<file path="config.mk">
export PLATFORM = ihp-sg13g2
export DESIGN_NAME = cc_level_scroller
export DESIGN_NICKNAME = d
export VERILOG_FILES = /design/src/rtl/cc_level_scroller.sv
export SDC_FILE = /design/constraint.sdc
export NUM_CORES = 1
export LEC_CHECK = 0
export ABC_AREA = 1
export BUFFER_PORTS_ARGS = -buffer_cell sg13g2_buf_2
export CORE_ASPECT_RATIO = 0.8
export CORE_MARGIN = 20
export CORE_UTILIZATION = 50
export CTS_CLUSTER_SIZE = 4
export DETAILED_ROUTE_END_ITERATION = 7
export PLACE_DENSITY = 0.85
export SYNTH_ARGS = -nofsm -noshare
export SYNTH_HDL_FRONTEND = slang
export SYNTH_SLANG_ARGS = --single-unit
export TNS_END_PERCENT = 20
</file>
<file path="constraint.sdc">
create_clock -name CC_LEVEL_SCROLLER_CLOCK_50 -period 1.7 [get_ports CC_LEVEL_SCROLLER_CLOCK_50]
set_input_delay 0.34 -clock CC_LEVEL_SCROLLER_CLOCK_50 [delete_from_list [all_inputs] [get_ports CC_LEVEL_SCROLLER_CLOCK_50]]
set_output_delay 0.34 -clock CC_LEVEL_SCROLLER_CLOCK_50 [all_outputs]
set_load 0.01 [all_outputs]
</file>
<file path="src/rtl/cc_level_scroller.sv">
// cc_level_scroller: level sequencer and 8x8 playfield scroller fed by the level data handler
module cc_level_scroller #(
  parameter int DATAWIDTH       = 8,
  parameter int CURRENTLEVEL_DW = 3,
  parameter int PROGRESS_DW     = 5,
  parameter int NUM_LEVELS      = 6,
  parameter int LEN_L1          = 8,
  parameter int LEN_L2          = 10,
  parameter int LEN_L3          = 8,
  parameter int LEN_L4          = 15,
  parameter int LEN_L5          = 8,
  parameter int LEN_L6          = 20,
  parameter int GAP_ROWS        = 8
) (
  input  logic                       CC_LEVEL_SCROLLER_CLOCK_50,
  input  logic                       CC_LEVEL_SCROLLER_RESET_InHigh,
  input  logic                       CC_LEVEL_SCROLLER_Start_In,
  input  logic                       CC_LEVEL_SCROLLER_ScrollTick_In,
  input  logic                       CC_LEVEL_SCROLLER_Pause_In,
  input  logic [DATAWIDTH-1:0]       CC_LEVEL_SCROLLER_LevelData_InBus,
  output logic [CURRENTLEVEL_DW-1:0] CC_LEVEL_SCROLLER_CurrentLvl_OutBus,
  output logic [PROGRESS_DW-1:0]     CC_LEVEL_SCROLLER_LvlProgress_OutBus,
  output logic [DATAWIDTH*8-1:0]     CC_LEVEL_SCROLLER_Matrix_OutBus,
  output logic                       CC_LEVEL_SCROLLER_LevelDone_Out,
  output logic                       CC_LEVEL_SCROLLER_GameWin_Out
);
  typedef enum logic [1:0] {IDLE, RUN, GAP, WIN} stateType;
  stateType state;
  logic [PROGRESS_DW-1:0] gapCnt;
  logic [PROGRESS_DW-1:0] curLen;
  logic tickOk;
  logic startOk;
  logic [CURRENTLEVEL_DW-1:0] lvl;
  logic [PROGRESS_DW-1:0] prog;
  logic [DATAWIDTH*8-1:0] matrix;
  assign lvl    = CC_LEVEL_SCROLLER_CurrentLvl_OutBus;
  assign prog   = CC_LEVEL_SCROLLER_LvlProgress_OutBus;
  assign matrix = CC_LEVEL_SCROLLER_Matrix_OutBus;
  // row count of the level currently being scrolled
  always_comb curLen = (lvl == 3'd1) ? PROGRESS_DW'(LEN_L1) :
                       (lvl == 3'd2) ? PROGRESS_DW'(LEN_L2) :
                       (lvl == 3'd3) ? PROGRESS_DW'(LEN_L3) :
                       (lvl == 3'd4) ? PROGRESS_DW'(LEN_L4) :
                       (lvl == 3'd5) ? PROGRESS_DW'(LEN_L5) : PROGRESS_DW'(LEN_L6);
  assign tickOk  = CC_LEVEL_SCROLLER_ScrollTick_In & ~CC_LEVEL_SCROLLER_Pause_In;
  assign startOk = CC_LEVEL_SCROLLER_Start_In & ((state == IDLE) | (state == WIN));
  // level/gap sequencing and playfield shifting; start beats a same-cycle tick
  always_ff @(posedge CC_LEVEL_SCROLLER_CLOCK_50) begin
    if (CC_LEVEL_SCROLLER_RESET_InHigh) begin
      state                                <= IDLE;
      gapCnt                               <= '0;
      CC_LEVEL_SCROLLER_CurrentLvl_OutBus  <= '0;
      CC_LEVEL_SCROLLER_LvlProgress_OutBus <= '0;
      CC_LEVEL_SCROLLER_Matrix_OutBus      <= '0;
      CC_LEVEL_SCROLLER_LevelDone_Out      <= 1'b0;
      CC_LEVEL_SCROLLER_GameWin_Out        <= 1'b0;
    end else begin
      CC_LEVEL_SCROLLER_LevelDone_Out <= 1'b0;
      if (startOk) begin
        state                                <= RUN;
        gapCnt                               <= '0;
        CC_LEVEL_SCROLLER_CurrentLvl_OutBus  <= CURRENTLEVEL_DW'(1);
        CC_LEVEL_SCROLLER_LvlProgress_OutBus <= PROGRESS_DW'(1);
        CC_LEVEL_SCROLLER_Matrix_OutBus      <= '0;
        CC_LEVEL_SCROLLER_GameWin_Out        <= 1'b0;
      end else if (tickOk && state == RUN) begin
        CC_LEVEL_SCROLLER_Matrix_OutBus <= {CC_LEVEL_SCROLLER_LevelData_InBus, matrix[DATAWIDTH*8-1:DATAWIDTH]};
        if (prog == curLen) begin
          state                                <= GAP;
          gapCnt                               <= '0;
          CC_LEVEL_SCROLLER_LvlProgress_OutBus <= '0;
          CC_LEVEL_SCROLLER_LevelDone_Out      <= 1'b1;
        end else begin
          CC_LEVEL_SCROLLER_LvlProgress_OutBus <= prog + 1'b1;
        end
      end else if (tickOk && state == GAP) begin
        CC_LEVEL_SCROLLER_Matrix_OutBus <= {{DATAWIDTH{1'b0}}, matrix[DATAWIDTH*8-1:DATAWIDTH]};
        gapCnt <= gapCnt + 1'b1;
        if (gapCnt == PROGRESS_DW'(GAP_ROWS - 1)) begin
          if (lvl == CURRENTLEVEL_DW'(NUM_LEVELS)) begin
            state                         <= WIN;
            CC_LEVEL_SCROLLER_GameWin_Out <= 1'b1;
          end else begin
            state                                <= RUN;
            CC_LEVEL_SCROLLER_CurrentLvl_OutBus  <= lvl + 1'b1;
            CC_LEVEL_SCROLLER_LvlProgress_OutBus <= PROGRESS_DW'(1);
          end
        end
      end
    end
  end
endmodule

</file>
==> metrics.txt, run 1 <==
Clock power frac 0.307; count leader, synth dfrbpq_1; Setup CP Type flop to flop; row cnt 26; area of the die 0.0241 mm²; 1st-pass router iterations 4; n_diodes 0; outcome finished with violations; dpl ws 0.188 ns; sequential share of the synthesized area 0.600; Synth Flop Type dfrbpq_1; Internal Power 0.00343 W; total congestion overflow 0; Sink Count 81; Synth Register Bits 81; DRC 0; # resized after CTS 0; initial antenna violation count 0; vias 3,111; WP buf/inv 5; share of post-route cells with drive strength above 1 0.216; Die Wd 169 µm; Metal2 WL 7210 µm; sw frac 0.163; CTS Hold Buffers Added 0; Critical-path top delay cell dfrbpq_1; CP required 1.91 ns; clock buffer count from CTS 17; estimated wirelength of the detail-placed design 10,500 µm; failing checks fanout limit; die height 143 µm; leading post-synthesis cells by cell area dfrbpq_1 60%, a21oi_1 10%, o21ai_1 8.5%; delay-heaviest family, CP buffers and inverters; drt total wl 13,200 µm; Routed Antenna Nets 0; Max-Slew Margin vs Limit 0.891; Yosys warning total 1; Largest stage delay, worst path 0.20 ns; CTS tree built; Logic pwr share 0.048; worst vdd ir 3.30 mV; Placed Cells 569; Post-Syn Instances 389; syn_area_per_cell 17.0 µm²; PD cells 481 mW/mm²; drt via density 5.18; routed wire length on Metal4 444 µm; initial DRC count 305; post-synth top area share 0.600; GP Congestion 0.555; HP Class input pin to flop; first-pass GRT wire length 20,400 µm; fillers 628; core box area 0.0126 mm²; crit path max fanout 8; Synth area leader dfrbpq_1; f_max 748 MHz; Leak 301 nW; unrepaired setup endpoints after global routing no; largest net degree at the start of global routing 17; max-cap viol count 0; Area growth, synth to finish 28.8%; fin cells 601; CP endpoint kind flop; Startpoint Class flop; most frequent cells after synthesis 81 x dfrbpq_1, 74 x a21oi_1, 62 x o21ai_1, 49 x inv_1, 27 x nand2_1; worst-margin pin slew 0.273 ns; setup TNS 0 ns; Overall Power 0.00410 W; post-DR wirelength/cell 21.9 µm; Initial Util 0.525; Cell Chain, Critical Path inv_2 -> nor2_2 -> nand2_2 -> inv_1 -> nor2_1 -> buf_2 -> buf_1 -> buf_1 -> o21ai_1 -> a21oi_1; max-fanout violation count 1; n_taps 0; Nets 601; I/O pin count 87; CTS H-tree depth 4; CP arrival 1.54 ns; IO buf count 86; minimum clock period 1.34 ns; Metal3 Routed Length 5480 µm; clk_skew 0.00423 ns; Worst-Skew Late Latency 0.33 ns; Seq pwr share 0.645; cell mode on critical path buf_1; Netlist cell types 25; Reg clk slew, reported paths 0.04 ns; Post-Syn Area 0.00662 mm²; vias in the first global route 3,166; clk buf depth 2; net switching power 0.000667 W; Slew Limit Fails 0; total track usage 0.0755; worst setup margin 0.364 ns; Post-CTS Setup Inserts 0; final setup vio count 0; clk root buf buf_4; Final Cycle Share 0.786; minimum hold slack 0.157 ns; Fin. Hold Viols 0
==> state kept, by name, summed over array words and instances (netlist names) <==
register / cells
CC_LEVEL_SCROLLER_Matrix_OutBus: 64
CC_LEVEL_SCROLLER_LvlProgress_OutBus: 5
gapCnt: 5
CC_LEVEL_SCROLLER_CurrentLvl_OutBus: 3
state: 2
CC_LEVEL_SCROLLER_GameWin_Out: 1
CC_LEVEL_SCROLLER_LevelDone_Out: 1
==> metrics by stage <==
stage	area, µm²	utilization
global route	8520	0.677
detailed placement	8050	0.639
global placement	8050	0.639
CTS	8520	0.677
finish	8520	0.677
floorplan	7200	-
==> cell usage in the layout (no fill, tap or decap), types with 2 or more instances in the layout <==
master	n
inv_1	64
a22oi_1	8
xnor2_1	2
nor3_1	5
nor2b_2	2
o21ai_1	62
buf_1	28
inv_2	2
a21oi_1	74
nand3_1	11
nand2_1	27
buf_8	19
tiehi	81
buf_2	93
nand4_1	3
nor2_2	6
nand2b_1	2
nor2_1	22
dfrbpq_1	81
nand2_2	4
==> metal layers <==
metal	vias up	share of wire	global-route usage
Metal1	1697	-	-
Metal2	1326	0.55	0.196
Metal3	86	0.42	0.115
Metal4	2	0.034	0.00254
Metal5	-	0.0014	0
==> path summary, 6_finish.rpt <==
check / cells past startpoint / endpoint / slack [ns] / from
setup / recovery: 10 / CC_LEVEL_SCROLLER_Matrix_OutBus[21] / 0.36 / state[1]
hold reg to reg: 2 / CC_LEVEL_SCROLLER_GameWin_Out / 0.30 / CC_LEVEL_SCROLLER_GameWin_Out
hold / removal: 2 / CC_LEVEL_SCROLLER_CurrentLvl_OutBus[0] / 0.16 / CC_LEVEL_SCROLLER_RESET_InHigh
setup reg to reg: 10 / CC_LEVEL_SCROLLER_Matrix_OutBus[21] / 0.36 / state[1]
==> power by group through the flow <==
| stage | logic [W] | registers (W) | clock network (W) |
|---|---|---|---|
| detailed placement | 0.000193 | 0.00267 | 0 |
| floorplan | 0.000112 | 0.00268 | 0 |
| global placement | 0.000187 | 0.00267 | 0 |
| CTS | 0.000195 | 0.00265 | 0.00128 |
| finish | 0.000197 | 0.00265 | 0.00126 |
| global route | 0.000222 | 0.00265 | 0.00135 |
==> cell type report <==
cell class / instances / area [µm²] / area share
Clock inverter: 15 / 81.6 / 0.00958
Tie cell: 81 / 588 / 0.0690
Timing Repair Buffer: 124 / 1120 / 0.131
Inverter: 52 / 292 / 0.0343
Clock buffer: 17 / 392 / 0.0460
Multi-Input combinational cell: 231 / 2080 / 0.245
Sequential cell: 81 / 3970 / 0.466
==> cell families after synthesis <==
logic type,count (synthesis),share of synthesized area
compound gates,145,0.202
simple gates,84,0.109
flops,81,0.600
buf+inv,76,0.0844
xor+xnor,2,0.00439
other cells,1,0.00110
(Power assumes the default switching activity.)
==> run 2, diff against run 1 <==
Settings changed: CORE_UTILIZATION 50 to 49, PLACE_DENSITY 0.85 to 0.87.
Clock period 1.7 ns to 1.2 ns, I/O delays scaled along.
==> metrics.txt, run 2 (synthesis results as in run 1) <==
total congestion overflow 0 (unchanged); commonest non-fill, non-tap cell in the layout buf_2; Placed Cells 581 (+2.1%); crit path max fanout 5 (-3); n_diodes 0 (unchanged); Largest register FFs 64 (unchanged); clock buffer count from CTS 17 (unchanged); max-fanout violation count 1 (unchanged); f_max 881 MHz (+18%); Reg clk slew, reported paths 0.04 ns (about the same); placed cell area 0.00819 mm² (+1.8%); core box area 0.0127 mm² (+1.1%); worst-margin pin slew 0.193 ns (-0.0808 ns); Clock power frac 0.305 (-0.002); Leak 301 nW (-0.13%); estimated wirelength of the detail-placed design 10,800 µm (+3.1%); die height 144 µm (+0.73%); I/O pin count 87 (unchanged); clk root buf buf_4; n_taps 0 (unchanged); area of the die 0.0245 mm² (+1.5%); Top reg by flops CC_LEVEL_SCROLLER_Matrix_OutBus; CP arrival 1.34 ns (-0.20 ns); initial antenna violation count 0 (unchanged); Overall Power 0.00583 W (+42%); worst vdd ir 10.6 mV (+220%); IO buf count 86 (unchanged); area of the multi-input gates 0.00212 mm² (+1.6%); initial DRC count 214 (-30%); most frequent cells in the layout 101 x buf_2, 81 x tiehi, 77 x dfrbpq_1; CP required 1.41 ns (-0.50 ns); HP Class input pin to flop; CTS Hold Buffers Added 0 (unchanged); failing checks fanout limit; sw frac 0.163 (+0.000514); PD cells 664 mW/mm² (+38%); vias in the first global route 3,308 (+4.5%); post-DR wirelength/cell 22.3 µm (+2.1%); share of post-route cells with drive strength above 1 0.255 (+0.0385); 1st-pass router iterations 4 (unchanged); largest net degree at the start of global routing 17 (unchanged); first-pass GRT wire length 21,200 µm (+3.7%); max-cap viol count 0 (unchanged); Largest stage delay, worst path 0.21 ns (about the same); Routed Antenna Nets 0 (unchanged); total track usage 0.0777 (+0.00219); Slew Limit Fails 0 (unchanged); Worst-Skew Late Latency 0.34 ns (about the same); Internal Power 0.00488 W (+42%); Critical-path top delay cell dfrbpq_2; Regs by FF count CC_LEVEL_SCROLLER_Matrix_OutBus: 64 flops, CC_LEVEL_SCROLLER_LvlProgress_OutBus: 5 flops, gapCnt: 5 flops; CP endpoint kind flop; Die Wd 170 µm (+0.77%); drt total wl 13,900 µm (+5.3%); net switching power 0.000951 W (+43%); Cell Chain, Critical Path nand2_2 -> buf_1 -> nand3_1 -> nand2_1 -> nand2_1 -> nor2_2 -> nand3_1 -> nand2_2 -> nand2_1 -> a21oi_1; fillers 598 (-4.8%); clk buf depth 2 (unchanged); Initial Util 0.520 (-0.00584); register area 0.00398 mm² (+0.18%); Sink Count 81 (unchanged); Nets 620 (+3.2%); Final Cycle Share 0.946 (+0.160); row cnt 26 (unchanged); GP Congestion 0.529 (-4.6%); Fin. Hold Viols 0 (unchanged); Logic pwr share 0.052 (+0.004); Seq pwr share 0.643 (-0.002); Setup CP Type flop to flop; CTS H-tree depth 4 (unchanged); final setup vio count 0 (unchanged); CTS tree built; Area growth, synth to finish 32.6%; cell mode on critical path nand2_1; clk_skew 0.00421 ns (-0.0000203 ns); Max-Slew Margin vs Limit 0.923 (+0.0322); Startpoint Class flop; DRC 0 (unchanged); outcome finished with violations; vias 3,269 (+5.1%); fin cells 620 (+3.2%); drt via density 5.27 (+1.9%); minimum clock period 1.14 ns (-0.201 ns); Finished Cell Area 0.00878 mm² (+3.0%)
-- run 2: area by class of cell --
cell class	instances	area share
Multi-Input combinational cell	231	0.241
Tie cell	81	0.0670
Sequential cell	81	0.453
Clock inverter	15	0.00930
Timing Repair Buffer	143	0.152
Inverter	52	0.0335
Clock buffer	17	0.0446
-- run 2: metrics by stage --
step | hold WS (ns) | setup TNS (ns) | setup WS, ns | utilization
global placement | 0.284 | -0.0397 | -0.00892 | 0.643
global route | 0.0456 | -0.0389 | -0.0190 | 0.689
finish | 0.0566 | 0 | 0.0643 | 0.689
detailed placement | 0.285 | -0.944 | -0.0830 | 0.643
floorplan | 0.293 | 0 | 0.156 | -
CTS | 0.0474 | 0 | 0.00891 | 0.681
-- run 2: power by group through the flow --
| stage | logic [W] | registers [W] | clock network, W |
|---|---|---|---|
| after CTS | 0.000288 | 0.00375 | 0.00181 |
| after global routing | 0.000336 | 0.00375 | 0.00191 |
| after floorplan | 0.000159 | 0.00379 | 0 |
| final | 0.000300 | 0.00375 | 0.00178 |
| after detailed placement | 0.000285 | 0.00379 | 0 |
| after global placement | 0.000276 | 0.00378 | 0 |
-- run 2: final timing paths --
| path | slack, ns | depth (start not counted) | to | from |
|---|---|---|---|---|
| worst max-delay path | 0.06 | 10 | gapCnt[4] | CC_LEVEL_SCROLLER_CurrentLvl_OutBus[1] |
| worst min register to register | 0.29 | 2 | CC_LEVEL_SCROLLER_GameWin_Out | CC_LEVEL_SCROLLER_GameWin_Out |
| worst min-delay path | 0.06 | 2 | CC_LEVEL_SCROLLER_LvlProgress_OutBus[0] | CC_LEVEL_SCROLLER_RESET_InHigh |
| worst max register to register | 0.06 | 10 | gapCnt[4] | CC_LEVEL_SCROLLER_CurrentLvl_OutBus[1] |
-- run 2: what timing repair did --
action | 4_1_cts | 5_1_grt
pin swaps | 0 | 7
setup buffers | 0 | 8
endpoints found under the setup margin | 1 | 76
resized for setup | 1 | 18
hold endpoints to repair | 0 | 0
-- run 2: layer usage --
metal,wire (µm),global-route usage,vias up
Metal3,5860,0.116,64
Metal4,275,0,2
Metal2,7710,0.208,1462
Metal1,-,-,1741
Metal5,2,0,-
-- run 2: worst max-delay path: cells and delay by family (launching register included) --
kind	cells	cell delay, ns
buffers and inverters	1	0.07
AO/OA/AOI/OAI	1	0.08
flip-flops	1	0.21
AND/OR/NAND/NOR	8	0.65
==> run 3, diff against run 2 <==
--- a/constraint.sdc
+++ b/constraint.sdc
@@ -3,2 +3,2 @@
 set_output_delay 0.24 -clock CC_LEVEL_SCROLLER_CLOCK_50 [all_outputs]
-set_load 0.01 [all_outputs]
+set_load 0.05 [all_outputs]
==> metrics.txt, run 3 (synthesis results as in run 1) <==
fillers 606 (+1.3%); Worst-Skew Late Latency 0.34 ns (about the same); Initial Util 0.520 (unchanged); Top reg by flops CC_LEVEL_SCROLLER_Matrix_OutBus; Finished Core Util 0.705 (+0.0155); vias 3,270 (+0.031%); clk_skew 0.00380 ns (-0.000410 ns); outcome finished with violations; row cnt 26 (unchanged); commonest non-fill, non-tap cell in the layout buf_2; CP endpoint kind flop; Largest stage delay, worst path 0.22 ns (about the same); worst setup margin 0.00831 ns (-0.0560 ns); Max-Slew Margin vs Limit 0.897 (-0.0264); CP required 1.41 ns (about the same); area of the die 0.0245 mm² (unchanged); CP arrival 1.40 ns (+0.06 ns); n_taps 0 (unchanged); CTS tree built; Largest register FFs 64 (unchanged); dpl ws -0.0289 ns (+0.0541 ns); minimum hold slack 0.0590 ns (+0.00239 ns); Setup CP Type flop to flop; PD cells 659 mW/mm² (-0.71%); n_diodes 0 (unchanged); Routed Antenna Nets 0 (unchanged); initial DRC count 246 (+15%); unrepaired setup endpoints after global routing yes; Reg clk slew, reported paths 0.04 ns (about the same); clk root buf buf_4; routed wire length on Metal4 462 µm (+68%); max-fanout violation count 1 (unchanged); estimated wirelength of the detail-placed design 10,800 µm (-0.19%); max-cap viol count 0 (unchanged); HP Class input pin to flop; f_max 839 MHz (-4.7%); WP buf/inv 2 (+1); clk buf depth 2 (unchanged); Max Used Layer Metal4; post-DR wirelength/cell 21.9 µm (-1.8%); share of post-route cells with drive strength above 1 0.263 (+0.00865); setup TNS 0 ns (unchanged); Final Cycle Share 0.993 (+0.0467); Overall Power 0.00592 W (+1.5%); Fin. Hold Viols 0 (unchanged); Cell Chain, Critical Path nand2_2 -> buf_1 -> nand3_1 -> nand2_1 -> nand2_2 -> nor2_2 -> nand3_1 -> buf_4 -> nand2_2 -> nand2_2 -> a21oi_2; initial antenna violation count 0 (unchanged); worst vdd ir 5.35 mV (-49%); die height 144 µm (unchanged); GP Congestion 0.535 (+1.1%); total congestion overflow 0 (unchanged); Die Wd 170 µm (unchanged); 1st-pass router iterations 4 (unchanged); most frequent cells in the layout 97 x buf_2, 81 x tiehi, 77 x dfrbpq_1; Regs by FF count CC_LEVEL_SCROLLER_Matrix_OutBus: 64 flops, CC_LEVEL_SCROLLER_LvlProgress_OutBus: 5 flops, gapCnt: 5 flops; Nets 630 (+1.6%); Critical-path top delay cell dfrbpq_2; clock buffer count from CTS 17 (unchanged); Area growth, synth to finish 35.6%; I/O pin count 87 (unchanged); crit path max fanout 7 (+2); delay-heaviest family, CP simple AND/OR/NAND/NOR gates; worst-margin pin slew 0.259 ns (+0.0662 ns); Slew Limit Fails 0 (unchanged); Startpoint Class flop; Metal3 Routed Length 5770 µm (-1.7%); drt via density 5.19 (-1.6%); DRC 0 (unchanged); Leak 289 nW (-4.0%); largest net degree at the start of global routing 17 (unchanged); IO buf count 86 (unchanged); minimum clock period 1.19 ns (+0.0560 ns); total track usage 0.0756 (-0.00215); vias in the first global route 3,190 (-3.6%); CTS H-tree depth 4 (unchanged); drt total wl 13,800 µm (-0.24%); Metal2 WL 7590 µm (-1.5%); failing checks fanout limit; Sink Count 81 (unchanged); cell mode on critical path nand2_2; final setup vio count 0 (unchanged); first-pass GRT wire length 20,600 µm (-3.0%); core box area 0.0127 mm² (unchanged)
[run 3: repair_timing]
item                       CTS  global route
setup endpoints to repair    0            55
hold buffers                 0             0
setup buffers                0            12
gates resized for setup      0            21
[run 3: area by class of cell]
| type | instances | area [µm²] | share of cell area |
|---|---|---|---|
| flip-flops and latches | 81 | 3980 | 0.443 |
| multi-input cells | 231 | 2140 | 0.239 |
| repair buffers | 153 | 1500 | 0.167 |
| tie cells | 81 | 588 | 0.0655 |
| clock buffers | 17 | 392 | 0.0437 |
| inverters | 52 | 296 | 0.0329 |
| clock inverters | 15 | 81.6 | 0.00910 |
[run 3: report_power, final]
group | switching, W | internal, W
registers | 0.0000256 | 0.00372
clock network | 0.000731 | 0.00104
logic | 0.000266 | 0.000129
total | 0.00102 | 0.00489
[run 3: per-stage QoR]
| step | std cells | instance area, µm² |
|---|---|---|
| after global placement | 586 | 8340 |
| final | 630 | 8980 |
| after global routing | 630 | 8980 |
| after CTS | 618 | 8820 |
| after floorplan | 469 | 7200 |
| after detailed placement | 586 | 8340 |
[run 3: final timing paths]
check	from	to	slack, ns	depth (start not counted)
hold reg to reg	CC_LEVEL_SCROLLER_GameWin_Out	CC_LEVEL_SCROLLER_GameWin_Out	0.30	2
setup reg to reg	CC_LEVEL_SCROLLER_CurrentLvl_OutBus[1]	gapCnt[1]	0.008	11
hold / removal	CC_LEVEL_SCROLLER_RESET_InHigh	CC_LEVEL_SCROLLER_CurrentLvl_OutBus[0]	0.06	2
setup / recovery	CC_LEVEL_SCROLLER_CurrentLvl_OutBus[1]	gapCnt[1]	0.008	11
[run 3: metal layers]
layer | track usage | vias to the layer above
Metal5 | 0 | -
Metal3 | 0.111 | 84
Metal4 | 0.00175 | 0
Metal1 | - | 1754
Metal2 | 0.202 | 1432
